$ cat config.mk
export PLATFORM = ihp-sg13g2
export DESIGN_NAME = ce_frame_ctrl_flat
export DESIGN_NICKNAME = d
export VERILOG_FILES = /design/src/rtl/ce_frame_ctrl_if.sv /design/src/rtl/ce_frame_ctrl.sv /design/src/flat_wrapper.sv
export SDC_FILE = /design/constraint.sdc
export NUM_CORES = 1
export LEC_CHECK = 0
export BUFFER_PORTS_ARGS = -buffer_cell sg13g2_buf_4
export CAP_MARGIN = 20
export CORE_ASPECT_RATIO = 0.9
export CORE_MARGIN = 20
export CORE_UTILIZATION = 57
export CTS_BUF_LIST = sg13g2_buf_8 sg13g2_buf_16
export CTS_CLUSTER_SIZE = 4
export DETAILED_ROUTE_END_ITERATION = 12
export GPL_ROUTABILITY_DRIVEN = 1
export PLACE_DENSITY = 0.86
export SYNTH_ARGS = -nofsm -noshare
export SYNTH_HDL_FRONTEND = slang
export SYNTH_SLANG_ARGS = --single-unit
$ cat constraint.sdc
create_clock -name clk -period 1.5 [get_ports clk]
set_input_delay 0.3 -clock clk [delete_from_list [all_inputs] [get_ports clk]]
set_output_delay 0.3 -clock clk [all_outputs]
set_load 0.01 [all_outputs]
$ cat src/rtl/ce_frame_ctrl_if.sv
// Handshake and strobe bundle between the sample front end, the frame
// sequencer and the CE core.
interface ce_frame_ctrl_if #(
   parameter int unsigned CNT_W = 8
);
   logic             start;
   logic             in_valid;
   logic             in_ready;
   logic             ce_clear;
   logic             ce_pilot_en;
   logic             ce_est_load;
   logic             ce_apply_en;
   logic [CNT_W-1:0] sym_idx;
   logic             busy;
   logic             frame_done;
   logic             err_overrun;

   // Side that issues frame starts and samples, and watches the strobes.
   modport master (
      output start,
      output in_valid,
      input  in_ready,
      input  ce_clear,
      input  ce_pilot_en,
      input  ce_est_load,
      input  ce_apply_en,
      input  sym_idx,
      input  busy,
      input  frame_done,
      input  err_overrun
   );

   // Frame sequencer side.
   modport slave (
      input  start,
      input  in_valid,
      output in_ready,
      output ce_clear,
      output ce_pilot_en,
      output ce_est_load,
      output ce_apply_en,
      output sym_idx,
      output busy,
      output frame_done,
      output err_overrun
   );
endinterface

$ cat src/rtl/ce_frame_ctrl.sv
// CE frame sequencer: clear -> pilot accumulation -> estimate latch -> data
// equalization -> done. All outputs come from registers; only the pilot/apply
// enables are qualified combinationally with in_valid.
module ce_frame_ctrl #(
   parameter int unsigned PILOT_LEN  = 16,
   parameter int unsigned DATA_LEN   = 64,
   parameter int unsigned CE_LATENCY = 4,
   parameter int unsigned CNT_W      = 8
) (
   input logic             clk,
   input logic             reset,
   ce_frame_ctrl_if.slave  io_bus
);

   typedef enum logic [2:0] {
      StIdle,
      StClear,
      StPilot,
      StWait,
      StData,
      StDone
   } state_t;

   // Terminal values; a length of 2^CNT_W becomes all-ones and the counter
   // returns to zero on the exit beat.
   localparam logic [CNT_W-1:0] PilotLast = CNT_W'(PILOT_LEN - 1);
   localparam logic [CNT_W-1:0] DataLast  = CNT_W'(DATA_LEN - 1);
   localparam logic [CNT_W-1:0] LatLoad   = CNT_W'(CE_LATENCY - 1);

   state_t           r_state;
   logic [CNT_W-1:0] r_cnt;
   logic [CNT_W-1:0] r_lat;
   logic             r_in_ready;
   logic             r_pilot_ph;
   logic             r_data_ph;
   logic             r_clear;
   logic             r_est_load;
   logic             r_busy;
   logic             r_done;
   logic             r_err;
   logic             w_beat;
   logic             w_in_frame;

   assign w_beat     = io_bus.in_valid & r_in_ready;
   assign w_in_frame = (r_state == StClear) || (r_state == StPilot) ||
                       (r_state == StWait)  || (r_state == StData);

   // Frame FSM with registered strobes and phase flags.
   always_ff @(posedge clk or posedge reset) begin
      if (reset) begin
         r_state    <= StIdle;
         r_cnt      <= '0;
         r_lat      <= '0;
         r_in_ready <= 1'b0;
         r_pilot_ph <= 1'b0;
         r_data_ph  <= 1'b0;
         r_clear    <= 1'b0;
         r_est_load <= 1'b0;
         r_busy     <= 1'b0;
         r_done     <= 1'b0;
         r_err      <= 1'b0;
      end else begin
         r_clear    <= 1'b0;
         r_est_load <= 1'b0;
         r_done     <= 1'b0;
         // A start mid-frame is dropped but remembered until reset.
         if (io_bus.start && w_in_frame) begin
            r_err <= 1'b1;
         end
         case (r_state)
            StIdle: begin
               if (io_bus.start) begin
                  r_state <= StClear;
                  r_clear <= 1'b1;
                  r_busy  <= 1'b1;
               end
            end
            StClear: begin
               r_state    <= StPilot;
               r_cnt      <= '0;
               r_in_ready <= 1'b1;
               r_pilot_ph <= 1'b1;
            end
            StPilot: begin
               if (w_beat) begin
                  if (r_cnt == PilotLast) begin
                     r_state    <= StWait;
                     r_cnt      <= '0;
                     r_lat      <= LatLoad;
                     r_in_ready <= 1'b0;
                     r_pilot_ph <= 1'b0;
                     // Single-cycle latency: the only WAIT cycle is the load cycle.
                     r_est_load <= (LatLoad == '0);
                  end else begin
                     r_cnt <= r_cnt + 1'b1;
                  end
               end
            end
            StWait: begin
               if (r_lat == '0) begin
                  r_state    <= StData;
                  r_cnt      <= '0;
                  r_in_ready <= 1'b1;
                  r_data_ph  <= 1'b1;
               end else begin
                  r_lat      <= r_lat - 1'b1;
                  r_est_load <= (r_lat == CNT_W'(1));
               end
            end
            StData: begin
               if (w_beat) begin
                  if (r_cnt == DataLast) begin
                     r_state    <= StDone;
                     r_cnt      <= '0;
                     r_in_ready <= 1'b0;
                     r_data_ph  <= 1'b0;
                     r_done     <= 1'b1;
                  end else begin
                     r_cnt <= r_cnt + 1'b1;
                  end
               end
            end
            StDone: begin
               if (io_bus.start) begin
                  r_state <= StClear;
                  r_clear <= 1'b1;
               end else begin
                  r_state <= StIdle;
                  r_busy  <= 1'b0;
               end
            end
            default: begin
               r_state    <= StIdle;
               r_cnt      <= '0;
               r_in_ready <= 1'b0;
               r_pilot_ph <= 1'b0;
               r_data_ph  <= 1'b0;
               r_busy     <= 1'b0;
            end
         endcase
      end
   end

   assign io_bus.in_ready    = r_in_ready;
   assign io_bus.ce_clear    = r_clear;
   assign io_bus.ce_pilot_en = r_pilot_ph & io_bus.in_valid;
   assign io_bus.ce_est_load = r_est_load;
   assign io_bus.ce_apply_en = r_data_ph & io_bus.in_valid;
   assign io_bus.sym_idx     = r_cnt;
   assign io_bus.busy        = r_busy;
   assign io_bus.frame_done  = r_done;
   assign io_bus.err_overrun = r_err;

endmodule

$ cat src/flat_wrapper.sv
// flat-port wrapper written by rule: the top's interface ports become plain ports
module ce_frame_ctrl_flat 
#(
   parameter int unsigned PILOT_LEN  = 16,
   parameter int unsigned DATA_LEN   = 64,
   parameter int unsigned CE_LATENCY = 4,
   parameter int unsigned CNT_W      = 8
)
  (clk, reset, io_bus_start, io_bus_in_valid, io_bus_in_ready, io_bus_ce_clear, io_bus_ce_pilot_en, io_bus_ce_est_load, io_bus_ce_apply_en, io_bus_sym_idx, io_bus_busy, io_bus_frame_done, io_bus_err_overrun);
  ce_frame_ctrl_if #(.CNT_W(CNT_W)) io_bus_i ();
  input logic clk;
  input logic reset;
  input wire logic [$bits(io_bus_i.start)-1:0] io_bus_start;
  input wire logic [$bits(io_bus_i.in_valid)-1:0] io_bus_in_valid;
  output wire logic [$bits(io_bus_i.in_ready)-1:0] io_bus_in_ready;
  output wire logic [$bits(io_bus_i.ce_clear)-1:0] io_bus_ce_clear;
  output wire logic [$bits(io_bus_i.ce_pilot_en)-1:0] io_bus_ce_pilot_en;
  output wire logic [$bits(io_bus_i.ce_est_load)-1:0] io_bus_ce_est_load;
  output wire logic [$bits(io_bus_i.ce_apply_en)-1:0] io_bus_ce_apply_en;
  output wire logic [$bits(io_bus_i.sym_idx)-1:0] io_bus_sym_idx;
  output wire logic [$bits(io_bus_i.busy)-1:0] io_bus_busy;
  output wire logic [$bits(io_bus_i.frame_done)-1:0] io_bus_frame_done;
  output wire logic [$bits(io_bus_i.err_overrun)-1:0] io_bus_err_overrun;
  assign io_bus_i.start = io_bus_start;
  assign io_bus_i.in_valid = io_bus_in_valid;
  assign io_bus_in_ready = io_bus_i.in_ready;
  assign io_bus_ce_clear = io_bus_i.ce_clear;
  assign io_bus_ce_pilot_en = io_bus_i.ce_pilot_en;
  assign io_bus_ce_est_load = io_bus_i.ce_est_load;
  assign io_bus_ce_apply_en = io_bus_i.ce_apply_en;
  assign io_bus_sym_idx = io_bus_i.sym_idx;
  assign io_bus_busy = io_bus_i.busy;
  assign io_bus_frame_done = io_bus_i.frame_done;
  assign io_bus_err_overrun = io_bus_i.err_overrun;
  ce_frame_ctrl #(.PILOT_LEN(PILOT_LEN), .DATA_LEN(DATA_LEN), .CE_LATENCY(CE_LATENCY), .CNT_W(CNT_W)) u_core (.clk(clk), .reset(reset), .io_bus(io_bus_i));
endmodule
==> impl_metrics.json, run 1 <==
{
  "clock.fmax_mhz": 727,
  "drv_fanout": 0,
  "syn_to_final_growth_pct": 15.5,
  "numCtsBuffers": 5,
  "p_leak_nw": 95.8,
  "power_frac_seq": 0.516,
  "critPathMaxFanout": 7,
  "drcViolationCount": 0,
  "insertion_delay_ns": 0.14,
  "power_density_nw_per_um2": 846,
  "firstDrtPassIters": 5,
  "cts_setup_buffers": 0,
  "crit_arrival_ns": 1.41,
  "syn-cell-area_um2": 2780,
  "start_util": 0.626,
  "switching_share": 0.314,
  "layout.nets": 217,
  "end_kind": "flop",
  "hold_viol": 0,
  "tightest_slew_ns": 0.316,
  "netlist_instances": 180,
  "period_share": 0.918,
  "ctsResizeCount": 0,
  "dp_cells": 206,
  "wirelength_um": 5090,
  "pin_count": 20,
  "cp.required_ns": 1.53,
  "post-dp-hpwl_um": 3910,
  "clkTransAtPathRegs_ns": 0.03,
  "cts_root_buf": "buf_8",
  "cts_tree": "done",
  "die-area_um2": 12100,
  "first_iter_violations": 134,
  "finalSetupTns_ns": 0,
  "final_common_cell": "dfrbpq_1",
  "ctsHtreeMaxLevel": 2,
  "r2r_start": "u_core.io_bus.sym_idx[2]",
  "fin_cells": 212,
  "hold_buffers": 0,
  "fp.dieH_um": 106,
  "power_w": 0.00272,
  "grt_antenna_before_repair": 0,
  "ant_nets": 0,
  "drive_gt1_frac": 0.137,
  "avgRoutedWirePerCell_um": 24.0,
  "rsz0062_at_grt": "no",
  "grt_pass1_wl_um": 8480,
  "nFillCells": 208,
  "cp-start-kind": "flop",
  "ys_ff_latch": 27,
  "postLayoutCoreUtil": 0.723,
  "rows": 16,
  "p_comb_frac": 0.333,
  "grt_pass1_vias": 1439,
  "viasPerCell": 6.73,
  "yosys.cell_types.count": 28,
  "syn_nets": 184,
  "intPower_w": 0.00187,
  "slew_headroom": 0.874,
  "io_buffers": 19,
  "crit_path_start": "u_core.io_bus.sym_idx[2]",
  "tap_cells": 0,
  "critPathKind": "reg -> reg",
  "hp-class": "reg -> reg",
  "core_um2": 4440,
  "synth_flop_cell": "dfrbpq_1",
  "synth_warnings": 1,
  "grt_max_degree": 9,
  "status": "completed",
  "vias": 1427,
  "ir_drop_mv": 5.75,
  "gr-usage-all-layers": 0.0620,
  "setup_viol": 0,
  "overflow": 0,
  "maxSlewViolCount": 0,
  "ys_seq_area_frac": 0.476,
  "syn_avg_cell_area_um2": 15.5,
  "clock_skew_ns": 0.00294,
  "antenna_cells": 0,
  "layout_common_cells": "dfrbpq_1 (27), o21ai_1 (21), buf_4 (19), nor2_1 (17), nand2_1 (17)",
  "p_sw_w": 0.000853,
  "hold_path_startpoint": "u_core.io_bus.err_overrun",
  "cap_violations": 0,
  "min_period_ns": 1.38,
  "cts.path.max_buffers": 2,
  "die_w_um": 114,
  "place_congestion": 0.503,
  "pwr-share-clk": 0.151,
  "cts_num_sinks": 27
}
## power groups by stage
stage               sequential (W)  combinational (W)  clock (W)
floorplan                  0.00139           0.000604          0
global placement           0.00139           0.000861          0
detailed placement         0.00141           0.000884          0
CTS                        0.00140           0.000895   0.000419
global route               0.00143           0.000998   0.000444
finish                     0.00140           0.000906   0.000410
## through the flow
stage	setup slack, ns	hold WS, ns	area, µm²
after floorplan	0.317	0.287	2780
after global placement	0.179	0.280	3090
after detailed placement	0.155	0.281	3090
after CTS	0.147	0.288	3210
after global routing	0.00519	0.295	3210
final	0.124	0.284	3210
## state kept, by name, summed over array words and instances, names as in the netlist
register and flops:
u_core.r_pilot_ph 1, u_core.io_bus.ce_est_load 1, u_core.r_lat 8, u_core.io_bus.ce_clear 1
u_core.io_bus.err_overrun 1, u_core.r_data_ph 1, u_core.io_bus.busy 1, u_core.r_state 3
u_core.io_bus.in_ready 1, u_core.io_bus.sym_idx 8, u_core.io_bus.frame_done 1
## cell usage after synthesis, types with 2 or more instances
cell / instances / share of area
dfrbpq_1: 27 / 0.48
nor3_1: 6 / 0.020
a21oi_1: 12 / 0.039
buf_1: 2 / 0.0052
nor2_1: 17 / 0.044
nand2_1: 17 / 0.044
a221oi_1: 3 / 0.016
nand4_1: 4 / 0.016
nor2b_1: 7 / 0.023
and2_1: 7 / 0.023
nor4_2: 2 / 0.016
and3_1: 3 / 0.014
nand3_1: 13 / 0.042
o21ai_1: 21 / 0.068
a21o_1: 8 / 0.037
buf_2: 3 / 0.0098
nand2b_1: 8 / 0.026
inv_1: 6 / 0.012
and4_1: 2 / 0.010
nor4_1: 4 / 0.016
## metal layers
| metal | GRT usage | wire length [µm] | up-vias |
|---|---|---|---|
| Metal5 | 0 | 26 | - |
| Metal4 | 0.00203 | 220 | 4 |
| Metal3 | 0.104 | 2400 | 53 |
| Metal2 | 0.148 | 2440 | 642 |
| Metal1 | - | - | 728 |
## logic make-up after synthesis
family,synth area share
multiplexers,0.00652
AND/OR/NAND/NOR,0.314
XOR/XNOR,0.00522
buffers and inverters,0.0352
AO/OA/AOI/OAI,0.164
flip-flops,0.476
## worst max-delay path, cell delays in order (launching register included)
cell and delay (ns):
dfrbpq_1 0.25, and4_1 0.27, nand4_1 0.24, a221oi_1 0.27
nand3_1 0.14, and2_1 0.10
## path summary, 6_finish.rpt
check	end	slack (ns)	cells past startpoint
hold reg to reg	u_core.io_bus.err_overrun	0.28	1
max in group asynchronous	u_core.r_pilot_ph	0.66	4
setup reg to reg	u_core.r_data_ph	0.12	5
min in group asynchronous	u_core.io_bus.sym_idx[5]	0.48	2
hold / removal	u_core.io_bus.err_overrun	0.28	1
setup / recovery	u_core.r_data_ph	0.12	5
## cell type report
| type | instances | area (µm²) | area share |
|---|---|---|---|
| Clock buffer | 5 | 118 | 0.0367 |
| Clock inverter | 1 | 5.44 | 0.00169 |
| Inverter | 6 | 32.7 | 0.0102 |
| Multi-Input combinational cell | 141 | 1360 | 0.423 |
| Sequential cell | 27 | 1320 | 0.412 |
| Timing Repair Buffer | 32 | 374 | 0.116 |
(Power assumes the default switching activity.)
==> inputs of run 2 (changes only) <==
==> constraint.sdc (replaced) <==
create_clock -name clk -period 1.5 [get_ports clk]
set_input_delay 0.15 -clock clk [delete_from_list [all_inputs] [get_ports clk]]
set_output_delay 0.15 -clock clk [all_outputs]
set_load 0.01 [all_outputs]
==> run 2 against run 1 <==
Setup slack gained 0.024 ns. First-iteration DRC count grew 13%. Utilization grew 0.12 points. Highest routed layer unchanged.
==> impl_metrics.json, run 2 (synthesis results as in run 1) <==
{
  "status": "completed",
  "cp.depth": 5,
  "critPathTopFamily": "simple AND/OR/NAND/NOR gates",
  "tap_cells": 0,
  "p_sw_w": 0.000861,
  "start_util": 0.626,
  "power_density_nw_per_um2": 848,
  "die-area_um2": 12100,
  "rsz0062_at_grt": "no",
  "hp-class": "in -> reg",
  "critPathKind": "reg -> reg",
  "pre_cts_ws_ns": 0.201,
  "maxSlewViolCount": 0,
  "setup_viol": 0,
  "gr-usage-all-layers": 0.0634,
  "layout.nets": 218,
  "core_um2": 4440,
  "power_frac_seq": 0.511,
  "place_congestion": 0.494,
  "finalSetupTns_ns": 0,
  "crit_chain": "and4_1 -> nand4_1 -> a221oi_1 -> nand2_1 -> a21o_1",
  "drive_gt1_frac": 0.131,
  "cp.required_ns": 1.52,
  "grt_pass1_vias": 1425,
  "critPathMaxStageDelay_ns": 0.26,
  "first_iter_violations": 151,
  "cts_tree": "done",
  "wl_metal2_um": 2550,
  "cts.path.max_buffers": 2,
  "switching_share": 0.316,
  "hold_buffers": 0,
  "antenna_cells": 0,
  "reg2reg_slack_ns": 0.15,
  "regArea_um2": 1320,
  "grt_max_degree": 9,
  "power_w": 0.00273,
  "clock_skew_ns": 0.00392,
  "cts_setup_buffers": 0,
  "crit_arrival_ns": 1.38,
  "wirelength_um": 5370,
  "setup_ws_ns": 0.148,
  "r2r-end": "u_core.io_bus.in_ready",
  "hold_viol": 0,
  "viasPerCell": 7.04,
  "die_w_um": 114,
  "intPower_w": 0.00187,
  "firstDrtPassIters": 4,
  "wl_metal4_um": 306,
  "rows": 16,
  "ir_drop_mv": 5.97,
  "fp.dieH_um": 106,
  "p_comb_frac": 0.337,
  "clock.fmax_mhz": 739,
  "hold_depth": 2,
  "overflow": 0,
  "slew_headroom": 0.864,
  "layout_common_cells": "dfrbpq_1 (27), o21ai_1 (21), buf_4 (19), nor2_1 (17), nand2_1 (17)",
  "wl_metal3_um": 2440,
  "drcViolationCount": 0,
  "path_buf_inv": 0,
  "cp_slowest_cell": "and4_1",
  "clkTransAtPathRegs_ns": 0.03,
  "hold_path_startpoint": "io_bus_start",
  "nFillCells": 206,
  "pwr-share-clk": 0.152,
  "cts_num_sinks": 27,
  "p_leak_nw": 95.1,
  "tightest_slew_ns": 0.340,
  "cts_root_buf": "buf_8",
  "insertion_delay_ns": 0.14,
  "r2r_cells": 5,
  "post-dp-hpwl_um": 4090,
  "cap_violations": 0,
  "vias": 1499,
  "cp-start-kind": "flop",
  "min_period_ns": 1.35,
  "grt_pass1_wl_um": 8550,
  "period_share": 0.902,
  "ctsResizeCount": 0,
  "ctsHtreeMaxLevel": 2,
  "final_common_cell": "dfrbpq_1",
  "drv_fanout": 0,
  "holdPathEnd": "u_core.io_bus.ce_clear",
  "r2r_start": "u_core.io_bus.sym_idx[2]",
  "avgRoutedWirePerCell_um": 25.2,
  "syn_to_final_growth_pct": 15.7,
  "critPathMaxFanout": 7,
  "multiInputGateArea_um2": 1360,
  "pin_count": 20,
  "io_buffers": 19,
  "grt_antenna_before_repair": 0,
  "end_kind": "flop",
  "numCtsBuffers": 5,
  "ant_nets": 0
}
[run 2: final cells by class]
type	count	share of cell area
Clock buffer	5	0.0366
Clock inverter	1	0.00169
Timing Repair Buffer	33	0.118
Sequential cell	27	0.411
Multi-Input combinational cell	141	0.423
Inverter	6	0.0101
[run 2: routing by layer]
metal / part of all wire / GRT usage
Metal5: 0.013 / 0
Metal3: 0.45 / 0.104
Metal2: 0.48 / 0.156
Metal4: 0.057 / 0
[run 2: through the flow]
step | hold slack, ns | instances | util | area [µm²]
finish | 0.174 | 213 | 0.725 | 3220
global route | 0.162 | 213 | 0.725 | 3220
detailed placement | 0.278 | 207 | 0.697 | 3100
floorplan | 0.237 | 180 | - | 2780
global placement | 0.279 | 207 | 0.697 | 3100
CTS | 0.167 | 213 | 0.725 | 3220
[run 2: worst max-delay path by stage]
stage,start,end
finish,u_core.io_bus.sym_idx[2],u_core.io_bus.in_ready
global route,u_core.io_bus.sym_idx[3],u_core.r_data_ph
CTS,u_core.io_bus.sym_idx[2],u_core.io_bus.in_ready
global placement,u_core.r_state[2],u_core.io_bus.sym_idx[2]
detailed placement,u_core.io_bus.sym_idx[2],u_core.io_bus.in_ready
floorplan,u_core.io_bus.sym_idx[0],u_core.io_bus.in_ready
[run 2: power groups by stage]
stage	clock, W	sequential (W)	combinational, W
3_3_place_gp	0	0.00139	0.000871
4_1_cts	0.000420	0.00140	0.000906
3_5_place_dp	0	0.00140	0.000895
2_1_floorplan	0	0.00139	0.000604
6_report	0.000415	0.00140	0.000919
5_1_grt	0.000450	0.00142	0.00101
